<file path="config.mk">
export PLATFORM = ihp-sg13g2
export DESIGN_NAME = sp_request_engine_flat
export DESIGN_NICKNAME = d
export VERILOG_FILES = /design/src/rtl/sp_request_engine_if.sv /design/src/rtl/sp_request_engine.sv /design/src/flat_wrapper.sv
export SDC_FILE = /design/constraint.sdc
export NUM_CORES = 1
export LEC_CHECK = 0
export BUFFER_PORTS_ARGS = -buffer_cell sg13g2_buf_2
export CORE_ASPECT_RATIO = 1.4
export CORE_MARGIN = 20
export CORE_UTILIZATION = 55
export CTS_BUF_LIST = sg13g2_buf_2 sg13g2_buf_4 sg13g2_buf_8
export DETAILED_ROUTE_END_ITERATION = 6
export PLACE_DENSITY = 0.89
export SYNTH_ARGS = -nofsm -noshare
export SYNTH_HDL_FRONTEND = slang
export SYNTH_SLANG_ARGS = --single-unit
</file>
<file path="constraint.sdc">
create_clock -name clk -period 2.9 [get_ports clk]
set_input_delay 0.29 -clock clk [delete_from_list [all_inputs] [get_ports clk]]
set_output_delay 0.29 -clock clk [all_outputs]
set_load 0.005 [all_outputs]
</file>
<file path="src/rtl/sp_request_engine_if.sv">
// sp_request_engine_if: request, DRAM, scratchpad and systolic-array signals of the request engine
interface sp_request_engine_if #(parameter int ROW_W = 64);
  logic sp_write;
  logic [1:0] req_type;
  logic [3:0] req_md, req_ms1, req_ms2, req_ms3;
  logic [31:0] req_addr;
  logic req_full, req_overflow, busy;
  logic dram_ren, dram_wen, dram_ready;
  logic [31:0] dram_addr;
  logic [ROW_W-1:0] dram_wdata, dram_rdata;
  logic sp_wen, sp_ren;
  logic [3:0] sp_sel;
  logic [1:0] sp_row;
  logic [ROW_W-1:0] sp_wdata, sp_rdata;
  logic sa_valid, sa_ready, sa_done;
  logic [3:0] sa_md, sa_ms1, sa_ms2, sa_ms3;
  logic load_complete, store_complete, gemm_complete;
  logic [3:0] complete_md;
  modport slave (
    input sp_write, req_type, req_md, req_ms1, req_ms2, req_ms3, req_addr,
    input dram_rdata, dram_ready, sp_rdata, sa_ready, sa_done,
    output req_full, req_overflow, busy, dram_ren, dram_wen, dram_addr, dram_wdata,
    output sp_wen, sp_ren, sp_sel, sp_row, sp_wdata, sa_valid, sa_md, sa_ms1, sa_ms2, sa_ms3,
    output load_complete, store_complete, gemm_complete, complete_md
  );
  modport master (
    output sp_write, req_type, req_md, req_ms1, req_ms2, req_ms3, req_addr,
    output dram_rdata, dram_ready, sp_rdata, sa_ready, sa_done,
    input req_full, req_overflow, busy, dram_ren, dram_wen, dram_addr, dram_wdata,
    input sp_wen, sp_ren, sp_sel, sp_row, sp_wdata, sa_valid, sa_md, sa_ms1, sa_ms2, sa_ms3,
    input load_complete, store_complete, gemm_complete, complete_md
  );
endinterface

</file>
<file path="src/rtl/sp_request_engine.sv">
// sp_request_engine: queues load/store/gemm requests and sequences them one at a time over DRAM, scratchpad and systolic array
module sp_request_engine #(
  parameter int FIFO_DEPTH = 4,
  parameter int ROWS = 4,
  parameter int ROW_W = 64
) (
  input logic clk,
  input logic rst,
  sp_request_engine_if.slave bus
);
  localparam int AW = $clog2(FIFO_DEPTH);
  localparam logic [AW:0] DEPTH = FIFO_DEPTH;
  typedef struct packed {
    logic [1:0] typ;
    logic [3:0] md, ms1, ms2, ms3;
    logic [31:0] addr;
  } req_t;
  typedef enum logic [2:0] {IDLE, LD, ST_RD, ST_WR, GM_ISSUE, GM_WAIT, DONE} state_t;
  state_t state_q, state_d;
  req_t fifo_q [FIFO_DEPTH];
  req_t cur_q, cur_d, head;
  logic [AW-1:0] wp_q, rp_q;
  logic [AW:0] cnt_q;
  logic [1:0] row_q, row_d;
  logic [ROW_W-1:0] wd_q;
  logic rd_pend_q, ovf_q;
  logic req_v, full, push, pop, last, ld, st_rd, st_wr, sa_v, done;
  logic [31:0] row_addr;
  assign req_v = bus.sp_write && bus.req_type != 2'b00;
  assign full = cnt_q == DEPTH;
  assign push = req_v && !full;
  assign pop = state_q == IDLE && cnt_q != '0;
  assign head = fifo_q[rp_q];
  assign last = row_q == 2'(ROWS - 1);
  assign row_addr = cur_q.addr + {27'd0, row_q, 3'd0};
  always_ff @(posedge clk)
    if (push) fifo_q[wp_q] <= {bus.req_type, bus.req_md, bus.req_ms1, bus.req_ms2, bus.req_ms3, bus.req_addr};
  always_ff @(posedge clk or posedge rst)
    if (rst) begin
      state_q <= IDLE;
      cur_q <= '0;
      wp_q <= '0;
      rp_q <= '0;
      cnt_q <= '0;
      row_q <= '0;
      wd_q <= '0;
      rd_pend_q <= 1'b0;
      ovf_q <= 1'b0;
    end else begin
      state_q <= state_d;
      cur_q <= cur_d;
      row_q <= row_d;
      wp_q <= wp_q + AW'(push);
      rp_q <= rp_q + AW'(pop);
      cnt_q <= cnt_q + (AW+1)'(push) - (AW+1)'(pop);
      rd_pend_q <= st_rd;
      if (rd_pend_q) wd_q <= bus.sp_rdata;
      if (req_v && full) ovf_q <= 1'b1;
    end
  always_comb begin
    state_d = state_q;
    cur_d = cur_q;
    row_d = row_q;
    case (state_q)
      IDLE: if (pop) begin
        cur_d = head;
        row_d = '0;
        state_d = head.typ == 2'b01 ? LD : head.typ == 2'b10 ? ST_RD : GM_ISSUE;
      end
      LD: if (bus.dram_ready) begin
        row_d = row_q + 2'd1;
        state_d = last ? DONE : LD;
      end
      ST_RD: state_d = ST_WR;
      ST_WR: if (bus.dram_ready) begin
        row_d = row_q + 2'd1;
        state_d = last ? DONE : ST_RD;
      end
      GM_ISSUE: state_d = bus.sa_ready ? GM_WAIT : GM_ISSUE;
      GM_WAIT: state_d = bus.sa_done ? DONE : GM_WAIT;
      default: state_d = IDLE;
    endcase
  end
  assign ld = state_q == LD;
  assign st_rd = state_q == ST_RD;
  assign st_wr = state_q == ST_WR;
  assign sa_v = state_q == GM_ISSUE;
  assign done = state_q == DONE;
  assign bus.req_full = full;
  assign bus.req_overflow = ovf_q;
  assign bus.busy = state_q != IDLE || cnt_q != '0;
  assign bus.dram_ren = ld;
  assign bus.dram_wen = st_wr;
  assign bus.dram_addr = ld || st_wr ? row_addr : '0;
  // the first ST_WR cycle forwards the scratchpad data before it lands in wd_q
  assign bus.dram_wdata = !st_wr ? '0 : rd_pend_q ? bus.sp_rdata : wd_q;
  assign bus.sp_wen = ld && bus.dram_ready;
  assign bus.sp_ren = st_rd;
  assign bus.sp_sel = bus.sp_wen || st_rd ? cur_q.md : '0;
  assign bus.sp_row = bus.sp_wen || st_rd ? row_q : '0;
  assign bus.sp_wdata = bus.sp_wen ? bus.dram_rdata : '0;
  assign bus.sa_valid = sa_v;
  assign bus.sa_md = sa_v ? cur_q.md : '0;
  assign bus.sa_ms1 = sa_v ? cur_q.ms1 : '0;
  assign bus.sa_ms2 = sa_v ? cur_q.ms2 : '0;
  assign bus.sa_ms3 = sa_v ? cur_q.ms3 : '0;
  assign bus.load_complete = done && cur_q.typ == 2'b01;
  assign bus.store_complete = done && cur_q.typ == 2'b10;
  assign bus.gemm_complete = done && cur_q.typ == 2'b11;
  assign bus.complete_md = done ? cur_q.md : '0;
endmodule

</file>
<file path="src/flat_wrapper.sv">
// flat-port wrapper written by rule: the top's interface ports become plain ports
module sp_request_engine_flat 
#(
  parameter int FIFO_DEPTH = 4,
  parameter int ROWS = 4,
  parameter int ROW_W = 64
)
  (clk, rst, bus_sp_write, bus_req_type, bus_req_md, bus_req_ms1, bus_req_ms2, bus_req_ms3, bus_req_addr, bus_dram_rdata, bus_dram_ready, bus_sp_rdata, bus_sa_ready, bus_sa_done, bus_req_full, bus_req_overflow, bus_busy, bus_dram_ren, bus_dram_wen, bus_dram_addr, bus_dram_wdata, bus_sp_wen, bus_sp_ren, bus_sp_sel, bus_sp_row, bus_sp_wdata, bus_sa_valid, bus_sa_md, bus_sa_ms1, bus_sa_ms2, bus_sa_ms3, bus_load_complete, bus_store_complete, bus_gemm_complete, bus_complete_md);
  sp_request_engine_if #(.ROW_W(ROW_W)) bus_i ();
  input logic clk;
  input logic rst;
  input wire logic [$bits(bus_i.sp_write)-1:0] bus_sp_write;
  input wire logic [$bits(bus_i.req_type)-1:0] bus_req_type;
  input wire logic [$bits(bus_i.req_md)-1:0] bus_req_md;
  input wire logic [$bits(bus_i.req_ms1)-1:0] bus_req_ms1;
  input wire logic [$bits(bus_i.req_ms2)-1:0] bus_req_ms2;
  input wire logic [$bits(bus_i.req_ms3)-1:0] bus_req_ms3;
  input wire logic [$bits(bus_i.req_addr)-1:0] bus_req_addr;
  input wire logic [$bits(bus_i.dram_rdata)-1:0] bus_dram_rdata;
  input wire logic [$bits(bus_i.dram_ready)-1:0] bus_dram_ready;
  input wire logic [$bits(bus_i.sp_rdata)-1:0] bus_sp_rdata;
  input wire logic [$bits(bus_i.sa_ready)-1:0] bus_sa_ready;
  input wire logic [$bits(bus_i.sa_done)-1:0] bus_sa_done;
  output wire logic [$bits(bus_i.req_full)-1:0] bus_req_full;
  output wire logic [$bits(bus_i.req_overflow)-1:0] bus_req_overflow;
  output wire logic [$bits(bus_i.busy)-1:0] bus_busy;
  output wire logic [$bits(bus_i.dram_ren)-1:0] bus_dram_ren;
  output wire logic [$bits(bus_i.dram_wen)-1:0] bus_dram_wen;
  output wire logic [$bits(bus_i.dram_addr)-1:0] bus_dram_addr;
  output wire logic [$bits(bus_i.dram_wdata)-1:0] bus_dram_wdata;
  output wire logic [$bits(bus_i.sp_wen)-1:0] bus_sp_wen;
  output wire logic [$bits(bus_i.sp_ren)-1:0] bus_sp_ren;
  output wire logic [$bits(bus_i.sp_sel)-1:0] bus_sp_sel;
  output wire logic [$bits(bus_i.sp_row)-1:0] bus_sp_row;
  output wire logic [$bits(bus_i.sp_wdata)-1:0] bus_sp_wdata;
  output wire logic [$bits(bus_i.sa_valid)-1:0] bus_sa_valid;
  output wire logic [$bits(bus_i.sa_md)-1:0] bus_sa_md;
  output wire logic [$bits(bus_i.sa_ms1)-1:0] bus_sa_ms1;
  output wire logic [$bits(bus_i.sa_ms2)-1:0] bus_sa_ms2;
  output wire logic [$bits(bus_i.sa_ms3)-1:0] bus_sa_ms3;
  output wire logic [$bits(bus_i.load_complete)-1:0] bus_load_complete;
  output wire logic [$bits(bus_i.store_complete)-1:0] bus_store_complete;
  output wire logic [$bits(bus_i.gemm_complete)-1:0] bus_gemm_complete;
  output wire logic [$bits(bus_i.complete_md)-1:0] bus_complete_md;
  assign bus_i.sp_write = bus_sp_write;
  assign bus_i.req_type = bus_req_type;
  assign bus_i.req_md = bus_req_md;
  assign bus_i.req_ms1 = bus_req_ms1;
  assign bus_i.req_ms2 = bus_req_ms2;
  assign bus_i.req_ms3 = bus_req_ms3;
  assign bus_i.req_addr = bus_req_addr;
  assign bus_i.dram_rdata = bus_dram_rdata;
  assign bus_i.dram_ready = bus_dram_ready;
  assign bus_i.sp_rdata = bus_sp_rdata;
  assign bus_i.sa_ready = bus_sa_ready;
  assign bus_i.sa_done = bus_sa_done;
  assign bus_req_full = bus_i.req_full;
  assign bus_req_overflow = bus_i.req_overflow;
  assign bus_busy = bus_i.busy;
  assign bus_dram_ren = bus_i.dram_ren;
  assign bus_dram_wen = bus_i.dram_wen;
  assign bus_dram_addr = bus_i.dram_addr;
  assign bus_dram_wdata = bus_i.dram_wdata;
  assign bus_sp_wen = bus_i.sp_wen;
  assign bus_sp_ren = bus_i.sp_ren;
  assign bus_sp_sel = bus_i.sp_sel;
  assign bus_sp_row = bus_i.sp_row;
  assign bus_sp_wdata = bus_i.sp_wdata;
  assign bus_sa_valid = bus_i.sa_valid;
  assign bus_sa_md = bus_i.sa_md;
  assign bus_sa_ms1 = bus_i.sa_ms1;
  assign bus_sa_ms2 = bus_i.sa_ms2;
  assign bus_sa_ms3 = bus_i.sa_ms3;
  assign bus_load_complete = bus_i.load_complete;
  assign bus_store_complete = bus_i.store_complete;
  assign bus_gemm_complete = bus_i.gemm_complete;
  assign bus_complete_md = bus_i.complete_md;
  sp_request_engine #(.FIFO_DEPTH(FIFO_DEPTH), .ROWS(ROWS), .ROW_W(ROW_W)) u_core (.clk(clk), .rst(rst), .bus(bus_i));
endmodule
</file>
After elaboration in Yosys (flattened, before gate mapping)
Memory sizes are Yosys's and may differ from the RTL's. Cells that the tools add are included.

Register bits: 128. RAM bits: 200. Input bits: 184. Output and inout port bits: 197. Memories kept: 1.

Memories: u_core.fifo_q (depth 4, width 50, rd ports 1, clocked after memory_dff 0, wr ports 1, line sp_request_engine.sv:20) `req_t fifo_q [FIFO_DEPTH];`.

$add $sub $neg: 6. Eq/ne operators: 17. Muxes and demuxes: 26. Reduce and logical (&&, ||, !) cells: 21.

Operator list (number): $mux 64 (3); $add 32x5->32 (1); $mux 32 (1); $mux 4 (6); $mux 3 (7); $pmux 3 s6 (1); $eq 3x3->1 const B (4); $eq 2x2->1 const B (4); $logic_and 1x1->1 (8); $mux 2 (4); $eq 3x2->1 const B (2); $reduce_and 3->1 (2); $reduce_bool 3->1 (2); $add 2x1->2 (2); $eq 2x1->1 const B (2); $ne 2x1->1 const B (2); $ne 2x2->1 const B (2); $pmux 2 s2 (1); $reduce_bool 2->1 (2); $add 3x1->3 (1); $eq 3x1->1 const B (1); $logic_not 3->1 (1); $logic_or 1x1->1 (3); $mux 1 (3); 5 further kinds (5).

Logic depth before layout (Yosys ltp)
Gate-level depths: netlist (run 1). An unclocked memory read counts as a cell.

Word-level depth: 6. Depth in mapped cells: 8. Mapped depth without buffers: 5.

Worst setup path before layout (run 1)
Ideal clock, no wire load.

Path type: register -> output. Start point: reg u_core.row_q[0]. End point: out bus_dram_addr[15]. Arrival: 1.047 ns. Setup slack: 1.563 ns. Stages on the path, launching flop included: 9. Buffers on the path: 3. Cells stage by stage: dfrbpq_1 > buf_16 > a22oi_1 > nor4_2 > buf_8 > buf_16 > nand3_1 > xor2_1 > nor2_1.

Cells in the longest elaborated chain, start to end: 2.

Ends and longest elaborated chain: start: declaration (line sp_request_engine.sv:24) `logic [1:0] row_q, row_d;`; start signal: assignment (line sp_request_engine.sv:52) `row_q <= row_d;`; $add 32x5->32 (line sp_request_engine.sv:35) `assign row_addr = cur_q.addr + {27'd0, row_q, 3'd0};`; $mux 32 (line sp_request_engine.sv:94) `assign bus.dram_addr = ld || st_wr ? row_addr : '0;`; end: declaration (line flat_wrapper.sv:29) `output wire logic [$bits(bus_i.dram_addr)-1:0] bus_dram_addr;`.

Every way passes these cells.

Worst setup path after layout (run 1)
Start point: reg u_core.state_q[0]. End point: out bus_dram_wdata[21].

Cells in the longest elaborated chain, start to end: 2.

Ends and longest elaborated chain: start: declaration (line sp_request_engine.sv:19) `state_t state_q, state_d;`; start signal: assignment (line sp_request_engine.sv:50) `state_q <= state_d;`; $eq 3x2->1 (line sp_request_engine.sv:86) `assign st_wr = state_q == ST_WR;`; $mux 64 (line sp_request_engine.sv:96) `assign bus.dram_wdata = !st_wr ? '0 : rd_pend_q ? bus.sp_rdata : wd_q;`; end: declaration (line flat_wrapper.sv:30) `output wire logic [$bits(bus_i.dram_wdata)-1:0] bus_dram_wdata;`.

Every way passes these cells.

==> results by group, run 1 <==
Detailed routing
  • DR DRC count: 0
  • Drt via density: 5.87
  • Total Routed Length: 60.0 mm
  • Metal4 WL: 831 um
  • DR pass1 iterations: 4
  • Wire length on Metal2: 32.7 mm
  • Initial DRC Count: 448
  • Vias: 10,563
  • Metal3 routed WL: 26.4 mm
  • WL per Instance: 33.3 um
  • Detail Route Antenna Nets: 0

Global routing
  • GR Util All Layers: 10.6%
  • Vias in the first global route: 11,226
  • Total gr overflow: 0
  • Initial antenna violation count: 0
  • Largest net degree at the start of global routing: 9
  • First-pass GRT wire length: 87.8 mm

Run
  • Max_cap viols: 0

Synth
  • Prevailing post-synth register cell: dfrbpq_1
  • Synth Area per Inst: 25.2 um2
  • Cell Area, Synth: 0.0285 mm2
  • Compound-Gate Fraction of Synth Area: 0.936%
  • Distinct cells, synth: 37
  • Mapped Cells: 1,132
  • Multiplexer area fraction after synthesis: 26.7%
  • Post-synthesis xor/xnor area fraction: 1.68%
  • Largest family of logic cells by synthesized area: multiplexers
  • Synthesized flop and latch total: 328
  • Yosys Warn Count: 1
  • Simple-Gate Fraction of Synth Area: 9.21%
  • Sequential fraction of the synthesis area: 56.4%

Timing
  • Slew @ Worst Pin: 452 ps
  • Worst Slack Setup Final: 652 ps
  • Max Slew Vio Count: 0
  • Highest clock rate: 445 MHz
  • Pins over their fanout limit: 0
  • Final Hold Viols: 0
  • Final period util: 77.5%
  • Final Skew: 6.22 ps
  • Slew margin rel.: 82.0%
  • WHS: 204 ps
  • Setup Total Neg Slack: 0 ps
  • Finish-stage setup viols: 0
  • Final worst path period need: 2250 ps
  • RSZ-0062 raised after global routing: no

Clock network
  • CTS root buf: buf_8
  • Clock transition at the registers of the reported paths: 30 ps
  • CTS tree: built
  • Resize count post-CTS: 0
  • Post-CTS Hold Buffers: 0
  • H-Tree Depth: 3
  • Clk sinks: 328
  • Clk buf depth: 3
  • Setup bufs post-CTS: 0
  • CTS Buf Count: 50
  • Worst-Skew Late Latency: 290 ps

Worst setup path
  • RR Startpoint: u_core.cnt_q[0]
  • Setup CP Type: reg -> out
  • CP Data Required Time: 2610 ps
  • CP Max Fanout: 8
  • Crit path DAT: 1960 ps
  • CP Capture Type: primary output
  • RR Endpoint: u_core.fifo_q[0][33]
  • Crit start category: flop
  • Worst R2R Path Depth: 7
  • FF-to-FF setup slack: 1110 ps

Power
  • Leakage: 1300 nW
  • VDD IR-drop max: 4.57 mV
  • Power density cells: 509 mW/mm2

Floorplan
  • Core ar.: 0.0508 mm2
  • Tapcells: 0
  • Die Wd: 232 um
  • Die Area: 0.0718 mm2
  • Rows: 70
  • Ports: 381
  • Initial Utilization: 56.1%
  • Die Ht: 309 um

Worst hold path
  • Hold path endpoint: u_core.wd_q[22]
  • Worst hold start: bus_sp_rdata[22]
  • Hold depth: 2
  • Hold Crit Class: in -> reg

Finish
  • ANT cells: 0
  • P&R area growth vs syn: 20.0%
  • Share of post-route cells with drive strength above 1: 25.3%
  • Final nets: 1,978

Place
  • Setup WS pre-CTS: 912 ps
  • I/O Buffers: 380
  • DP HPWL: 49.1 mm
  • GP Congestion: 0.625

Outcome
  • Status: finished, final reports clean
worst max path at each step:
stage / startpoint / to / slack, ps / depth (start not counted)
floorplan: rst / u_core.bus.req_overflow / 210 / 1
global placement: bus_req_type[0] / u_core.fifo_q[2][0] / 990 / 7
detailed placement: u_core.state_q[0] / bus_dram_wdata[21] / 910 / 7
CTS: u_core.state_q[0] / bus_dram_wdata[21] / 570 / 7
global route: u_core.state_q[0] / bus_dram_wdata[20] / 410 / 7
finish: u_core.state_q[0] / bus_dram_wdata[21] / 650 / 7
routing by layer:
layer	share of wire, %	GRT usage (%)
Metal2	55	27.1
Metal3	44	16.6
Metal4	1.4	0
Metal5	0	0
state kept, by name, indices dropped and copies added, names as in the netlist:
register	cells
u_core.rp_q	2
u_core.wd_q	64
u_core.bus.req_overflow	1
u_core.cur_q	50
u_core.fifo_q	200
u_core.cnt_q	3
u_core.rd_pend_q	1
u_core.row_q	2
u_core.state_q	3
u_core.wp_q	2
synthesized netlist by cell type (8+ instances only):
| master | number | area, um2 |
|---|---|---|
| o21ai_1 | 10 | 90.7 |
| buf_2 | 20 | 181 |
| dfrbpq_1 | 328 | 16100 |
| inv_1 | 11 | 59.9 |
| mux2_1 | 310 | 5620 |
| nor2_1 | 36 | 261 |
| buf_1 | 27 | 196 |
| nor2b_1 | 69 | 626 |
| xnor2_1 | 10 | 145 |
| buf_8 | 23 | 543 |
| nor3_1 | 8 | 72.6 |
| xor2_1 | 23 | 334 |
| mux4_1 | 50 | 1910 |
| nand2_1 | 16 | 116 |
| nand4_1 | 15 | 163 |
| buf_16 | 8 | 363 |
| nand3_1 | 17 | 154 |
| and2_1 | 97 | 880 |
report_power, final:
part           total, mW  switching [mW]  internal [mW]
logic               4.76            1.79           2.97
registers           10.1           0.881           9.21
clock network       2.55            1.11           1.45
stage by stage:
step / instances / total power, mW / cell area [um2] / utilization, %
after floorplan: 1331 / 13.7 / 29900 / -
after global placement: 1742 / 14.6 / 32800 / 64.6
after detailed placement: 1742 / 14.9 / 32800 / 64.6
after CTS: 1799 / 17.4 / 34200 / 67.3
after global routing: 1799 / 18.1 / 34200 / 67.3
final: 1799 / 17.4 / 34200 / 67.3
cell usage in the layout (no fill, tap or decap), types with 3 or more instances in the layout:
master    Yosys  layout
buf_2        20     383
dfrbpq_1    328     328
mux2_1      310     310
tiehi         1     200
buf_1        27     113
and2_1       97      97
nor2b_1      69      69
buf_8        23      57
mux4_1       50      50
nor2_1       36      36
xor2_1       23      23
nand3_1      17      17
nand2_1      16      16
nand4_1      15      15
inv_1        11      11
o21ai_1      10      10
xnor2_1      10      10
nor3_1        8       8
a21oi_1       7       7
nand2b_1      5       5
and3_1        4       4
a21o_1        4       4
nand2_2       3       3
a22oi_1       3       3
nor4_2        3       3
mux2_2        3       3
kinds of logic after synthesis:
family          Yosys count
mux                     363
buf+inv                  96
flops                   328
compound gates           26
simple gates            285
other cells               1
xor+xnor                 33
layout make-up:
type | count | area [um2]
Fill cell | 2219 | 16600
Multi-Input combinational cell | 707 | 11000
Timing Repair Buffer | 496 | 4290
Sequential cell | 328 | 16100
Clock buffer | 57 | 1340
Tie cell | 200 | 1450
Inverter | 11 | 59.9
critical path, stage by stage (launching register included):
cell and delay [ps]:
dfrbpq_1 260, nor2b_1 390, nand2_1 340, buf_1 180
buf_1 150, buf_1 160, nor2b_1 90, buf_2 100
Power figures use the tool's default switching activity.
==> run 2: changes to the inputs <==
--- a/config.mk
+++ b/config.mk
@@ -5,6 +5,7 @@
 export SDC_FILE = /design/constraint.sdc
 export NUM_CORES = 1
 export LEC_CHECK = 0
+export ABC_AREA = 1
 export BUFFER_PORTS_ARGS = -buffer_cell sg13g2_buf_2
 export CORE_ASPECT_RATIO = 1.4
 export CORE_MARGIN = 20
==> constraint.sdc (replaced) <==
create_clock -name clk -period 2.2 [get_ports clk]
set_input_delay 0.22 -clock clk [delete_from_list [all_inputs] [get_ports clk]]
set_output_delay 0.22 -clock clk [all_outputs]
set_load 0.005 [all_outputs]
==> run 2 against run 1 <==
First-iteration DRC count is 110% higher. Critical path depth increased by 11. Final area up 6.6%. Clock skew grew 1.6 ps. Die area rose by 1.4%. Sequential power rose by 25%. Highest routed layer is now Metal5. Synthesized area is 1.6% higher. The flow now finishes with violations (setup timing). Hold slack got worse by 47 ps. Routed wire length increased by 14%.
==> results by group, run 2 <==
Outcome
  • Status: complete, but fails checks
  • Violated checks: setup timing

Floorplan
  • Die Ht: 311 um
  • Ports: 381
  • Die Area: 0.0728 mm2
  • Initial Utilization: 55.7%
  • Die Wd: 234 um
  • Tapcells: 0
  • Core ar.: 0.0519 mm2
  • Rows: 71

Detailed routing
  • Total Routed Length: 68.5 mm
  • DR DRC count: 0
  • Detail Route Antenna Nets: 0
  • Metal4 WL: 2.66 mm
  • Drt via density: 5.57
  • Vias: 15,143
  • Initial DRC Count: 921
  • WL per Instance: 25.2 um
  • Metal3 routed WL: 31.1 mm
  • Wire length on Metal2: 34.6 mm
  • DR pass1 iterations: 5

Power
  • Leakage: 1220 nW
  • Design Power: 23.3 mW
  • VDD IR-drop max: 18.1 mV
  • Power density cells: 639 mW/mm2

Synth
  • Prevailing post-synth register cell: dfrbpq_1
  • Sequential fraction of the synthesis area: 55.5%
  • Area fraction of the dominant cell type after synthesis: 55.5%
  • Distinct cells, synth: 24
  • Post-synth top cells: 389 x o21ai_1, 328 x dfrbpq_1, 261 x nand2_1
  • Yosys Warn Count: 1
  • Mapped Cells: 1,947
  • Synth top area cells: dfrbpq_1 56%, o21ai_1 12%, nand2_1 6.5%
  • Synthesized flop and latch total: 328
  • Cell Area, Synth: 0.0289 mm2
  • Cell taking the most area after synthesis: dfrbpq_1
  • Top-count cell post-synth: o21ai_1
  • Synth Area per Inst: 14.9 um2

Finish
  • Biggest register: u_core.fifo_q
  • Most common cell after layout, fill and taps aside: buf_2
  • Final nets: 2,899
  • Biggest regs: u_core.fifo_q: 200 flops, u_core.wd_q: 64 flops, u_core.cur_q: 50 flops
  • ANT cells: 0
  • # fillers: 2,336
  • Share of post-route cells with drive strength above 1: 18.7%
  • P&R area growth vs syn: 25.9%
  • Most frequent cells in the layout: 401 x buf_2, 389 x o21ai_1, 324 x dfrbpq_1, 258 x nand2_1, 248 x nor2_1
  • Number of flip-flops in the largest register: 200

Timing
  • Max Slew Vio Count: 0
  • Final Hold Viols: 0
  • Finish-stage setup viols: 15
  • RSZ-0062 raised after global routing: yes
  • Final worst path period need: 2670 ps
  • Final period util: 122%
  • Highest clock rate: 374 MHz
  • Slew margin rel.: 86.7%
  • Pins over their fanout limit: 0
  • Slew @ Worst Pin: 334 ps
  • WHS: 157 ps
  • Final Skew: 7.82 ps
  • Worst Slack Setup Final: -475 ps

Clock network
  • CTS root buf: buf_8
  • CTS tree: built
  • Post-CTS Hold Buffers: 0
  • Clk buf depth: 3
  • Clock transition at the registers of the reported paths: 30 ps
  • H-Tree Depth: 3
  • Worst-Skew Late Latency: 300 ps
  • Clk sinks: 328
  • CTS Buf Count: 50

Run
  • Max_cap viols: 0

Place
  • GP Congestion: 0.684
  • I/O Buffers: 380
  • DP HPWL: 54.1 mm

Global routing
  • Vias in the first global route: 14,653
  • Initial antenna violation count: 0
  • Largest net degree at the start of global routing: 9
  • GR Util All Layers: 11.9%
  • First-pass GRT wire length: 103 mm
  • Total gr overflow: 0

Worst setup path
  • CP Capture Type: primary output
  • CP peak stage delay: 190 ps
  • Setup CP Type: reg -> out
  • Most used cell, CP: nor3_2
  • CP max-delay cell: dfrbpq_2
  • Crit path DAT: 2450 ps
  • Crit-path cells: nand2_2 > o21ai_1 > nand4_1 > buf_2 > nor3_2 > nand4_1 > buf_1 > nor3_2 > nand3_1 > nor3_2 > nand3_1 > buf_4 > buf_1 > nor3_2 > nand2b_1 > nand2_1 > nor2_1 > buf_2
  • FF-to-FF setup slack: 470 ps
  • Crit start category: flop
  • Worst R2R Path Depth: 8
  • CP Data Required Time: 1980 ps
  • CP Max Fanout: 3

Worst hold path
  • Hold Crit Class: in -> reg
  • Hold depth: 3
==> run 2: layer usage <==
metal / global-route usage [%] / part of all wire [%]
Metal2: 29.4 / 51
Metal3: 18.9 / 45
Metal4: 0.285 / 3.9
Metal5: 0 / 0.020
==> run 2: cell families after synthesis <==
| family | after synthesis | synth area share [%] |
|---|---|---|
| buffers and inverters | 368 | 7.78 |
| multiplexers | 10 | 0.627 |
| other | 1 | 0.0251 |
| flip-flops | 328 | 55.5 |
| AO/OA/AOI/OAI | 462 | 14.5 |
| XOR/XNOR | 9 | 0.451 |
| AND/OR/NAND/NOR | 769 | 21.1 |
==> run 2: power breakdown <==
part | internal, mW | switching [mW]
sequential | 11.8 | 0.869
clock | 1.90 | 1.46
combinational | 2.78 | 4.48
total | 16.4 | 6.81
==> run 2: timing repair <==
item / CTS / global route
gates cloned: 0 / 0
pin swaps: 11 / 12
gates resized for setup: 22 / 21
setup buffers: 41 / 16
setup endpoints to repair: 13 / 51
==> run 2: stage by stage <==
step                instance area [um2]  setup TNS, ps  setup WS (ps)  std cells  util, %
global route                      36400          -8920           -674       2720     70.2
global placement                  34600              0           43.1       2628     66.7
detailed placement                34600          -18.8          -18.8       2628     66.7
finish                            36400          -4770           -475       2720     70.2
CTS                               36400          -2730           -268       2726     70.1
floorplan                         30400              0            131       2146        -
==> run 2: critical path: cells and delay by family, from the launching register on <==
kind | cells | cell delay [ps]
AOI/OAI and AO/OA | 1 | 160
buffers and inverters | 5 | 500
and+or+nand+nor | 12 | 1300
DFF | 1 | 190
==> run 2: cell type report <==
type	instances	area (um2)	area share, %
sequential	328	16100	44.1
multi-input combinational	1250	10700	29.5
timing repair buffer	640	5460	15.0
tie	200	1450	3.99
inverter	245	1350	3.70
clock buffer	57	1340	3.69
==> run 2: final timing paths <==
kind	end	start
setup / recovery	bus_dram_addr[28]	u_core.row_q[0]
hold / removal	u_core.fifo_q[2][32]	bus_req_ms3[0]
setup reg to reg	u_core.cur_q[39]	u_core.state_q[1]
hold reg to reg	u_core.fifo_q[2][32]	u_core.fifo_q[2][32]
max in group asynchronous	u_core.cur_q[39]	rst
min in group asynchronous	u_core.wd_q[27]	rst
==> run 3: changes to the inputs <==
--- a/config.mk
+++ b/config.mk
@@ -7,6 +7,7 @@
 export LEC_CHECK = 0
 export ABC_AREA = 1
 export BUFFER_PORTS_ARGS = -buffer_cell sg13g2_buf_2
+export CAP_MARGIN = 20
 export CORE_ASPECT_RATIO = 1.4
 export CORE_MARGIN = 20
 export CORE_UTILIZATION = 55
==> constraint.sdc (replaced) <==
create_clock -name clk -period 3 [get_ports clk]
set_input_delay 0.3 -clock clk [delete_from_list [all_inputs] [get_ports clk]]
set_output_delay 0.3 -clock clk [all_outputs]
set_load 0.005 [all_outputs]
==> run 3 against run 2 <==
The flow now finishes without violations. Sequential cell count is the same. Total power shrank 27%. Count of clock-buffer cells in the layout is the same. Hold slack gained 86 ps. Clock power shrank 27%. Via count shrank 2.0%. Final cell count shrank 2.0%. Core utilization shrank 1.2 points. Clock skew shrank 1.2 ps. Global-route usage shrank 0.11 points. Sequential power shrank 26%. Largest cell class unchanged. Largest power group unchanged.
==> results by group, run 3 (same netlist as run 2, synthesis figures left out) <==
Timing
  • Final period util: 92.7%
  • Setup Total Neg Slack: 0 ps
  • Final Hold Viols: 0
  • Highest clock rate: 360 MHz
  • Worst Slack Setup Final: 220 ps
  • Final worst path period need: 2780 ps
  • RSZ-0062 raised after global routing: no
  • Max Slew Vio Count: 0
  • WHS: 243 ps
  • Final Skew: 6.64 ps
  • Slew margin rel.: 84.8%
  • Finish-stage setup viols: 0
  • Pins over their fanout limit: 0
  • Slew @ Worst Pin: 381 ps

Floorplan
  • Ports: 381
  • Tapcells: 0
  • Die Wd: 234 um
  • Initial Utilization: 55.7%
  • Die Ht: 311 um
  • Rows: 71
  • Core ar.: 0.0519 mm2
  • Die Area: 0.0728 mm2

Finish
  • ANT cells: 0
  • P&R area growth vs syn: 23.6%
  • Number of flip-flops in the largest register: 200
  • Share of post-route cells with drive strength above 1: 17.0%
  • Util after Layout: 68.9%
  • Biggest register: u_core.fifo_q
  • Biggest regs: u_core.fifo_q: 200 flops, u_core.wd_q: 64 flops, u_core.cur_q: 50 flops
  • Final nets: 2,845
  • Most common cell after layout, fill and taps aside: o21ai_1
  • Most frequent cells in the layout: 389 x o21ai_1, 384 x buf_2, 327 x dfrbpq_1, 261 x nand2_1, 254 x nor2_1

Detailed routing
  • Initial DRC Count: 715
  • Vias: 14,835
  • DR DRC count: 0
  • Metal4 WL: 2.75 mm
  • Metal3 routed WL: 31.0 mm
  • DR pass1 iterations: 5
  • Wire length on Metal2: 33.8 mm
  • Detail Route Antenna Nets: 0
  • WL per Instance: 25.3 um
  • Drt via density: 5.56
  • Total Routed Length: 67.6 mm

Global routing
  • First-pass GRT wire length: 102 mm
  • Vias in the first global route: 14,503
  • Initial antenna violation count: 0
  • GR Util All Layers: 11.8%
  • Total gr overflow: 0
  • Largest net degree at the start of global routing: 9

Place
  • Setup WS pre-CTS: 134 ps
  • DP HPWL: 54.7 mm
  • GP Congestion: 0.687
  • I/O Buffers: 380

Worst setup path
  • Crit path DAT: 2480 ps
  • Most used cell, CP: nor3_2
  • Crit-path cells: nand2_2 > o21ai_1 > nand4_1 > nor3_2 > nand4_1 > nor3_2 > nand3_1 > nor3_2 > nand3_1 > buf_2 > buf_1 > nor3_2 > nand2b_1 > a21oi_1 > buf_2
  • CP Data Required Time: 2700 ps
  • Crit start category: flop
  • CP Capture Type: primary output
  • CP Buf/Inv Count: 3
  • CP max-delay cell: dfrbpq_2
  • CP peak stage delay: 220 ps
  • Setup CP Type: reg -> out
  • Kind of cell adding the most delay to the critical path: simple AND/OR/NAND/NOR gates
  • CP Max Fanout: 6

Power
  • Sw Pwr: 4.93 mW
  • Combinational power share: 30.6%
  • Int Power: 12.0 mW
  • Power density cells: 472 mW/mm2
  • Sequential power share: 54.8%
  • Clock Power Share: 14.6%
  • Switching Fraction: 29.2%
  • VDD IR-drop max: 7.59 mV
  • Leakage: 1230 nW

Clock network
  • Clk buf depth: 3
  • CTS root buf: buf_8
  • H-Tree Depth: 3
  • Clock transition at the registers of the reported paths: 30 ps
  • Clk sinks: 328
  • Post-CTS Hold Buffers: 0
  • CTS tree: built
  • CTS Buf Count: 50
  • Worst-Skew Late Latency: 300 ps

Run
  • Max_cap viols: 0

Worst hold path
  • Hold Crit Class: in -> reg

Outcome
  • Status: finished, final reports clean
[run 3: changes by cell type in the layout (fill, tap and decap cells not counted), moves of 6 or more]
cell    previous run  this run
nor2_1           248       254
buf_1            231       202
nor3_1            24        34
nor3_2            15         5
buf_2            401       384
nor2_2             7         1
[run 3: power by group through the flow]
stage               clock network (mW)  logic (mW)  registers [mW]
floorplan                            0        3.24            9.08
detailed placement                   0        5.05            9.29
finish                            2.46        5.17            9.27
global route                      2.63        5.79            9.38
global placement                     0        4.83            9.21
CTS                               2.47        5.12            9.25
[run 3: cell type report]
class / instances / area, um2
clock buffer: 57 / 1340
fill: 2477 / 16100
sequential: 328 / 16100
timing repair buffer: 586 / 4950
multi-input combinational: 1250 / 10600
inverter: 245 / 1330
tie: 200 / 1450
[run 3: per-layer routing]
metal,GRT usage [%],vias up,share of wire (%)
Metal5,0,-,0.064
Metal4,0.321,6,4.1
Metal3,18.8,460,46
Metal2,29.1,6739,50
Metal1,-,7630,-
[run 3: final timing paths]
path / start / endpoint / slack (ps) / depth (start not counted)
worst min register to register: u_core.bus.req_overflow / u_core.bus.req_overflow / 280 / 1
min in group asynchronous: rst / u_core.cur_q[24] / 370 / 2
worst max-delay path: u_core.row_q[0] / bus_dram_addr[29] / 220 / 15
max in group asynchronous: rst / u_core.cur_q[37] / 1750 / 6
worst max register to register: u_core.state_q[1] / u_core.cur_q[36] / 1000 / 9
worst min-delay path: bus_req_md[1] / u_core.fifo_q[2][45] / 240 / 3
[run 3: what timing repair did]
action	4_1_cts	5_1_grt
endpoints found under the setup margin	8	9
setup buffers	6	4
pin swaps	6	7
resized for setup	0	3
cloned	0	0
[run 3: worst min-delay path, delay by kind of cell]
family	cells	cell delay, ps
compound gates	1	70
buf+inv	2	130
[run 3: per-stage QoR]
stage                     cell area [um2]  cells  power (mW)
after floorplan                     30400   2146        12.3
after global placement              34300   2599        14.0
after detailed placement            34300   2599        14.3
after CTS                           35700   2662        16.8
after global routing                35800   2666        17.8
final                               35800   2666        16.9
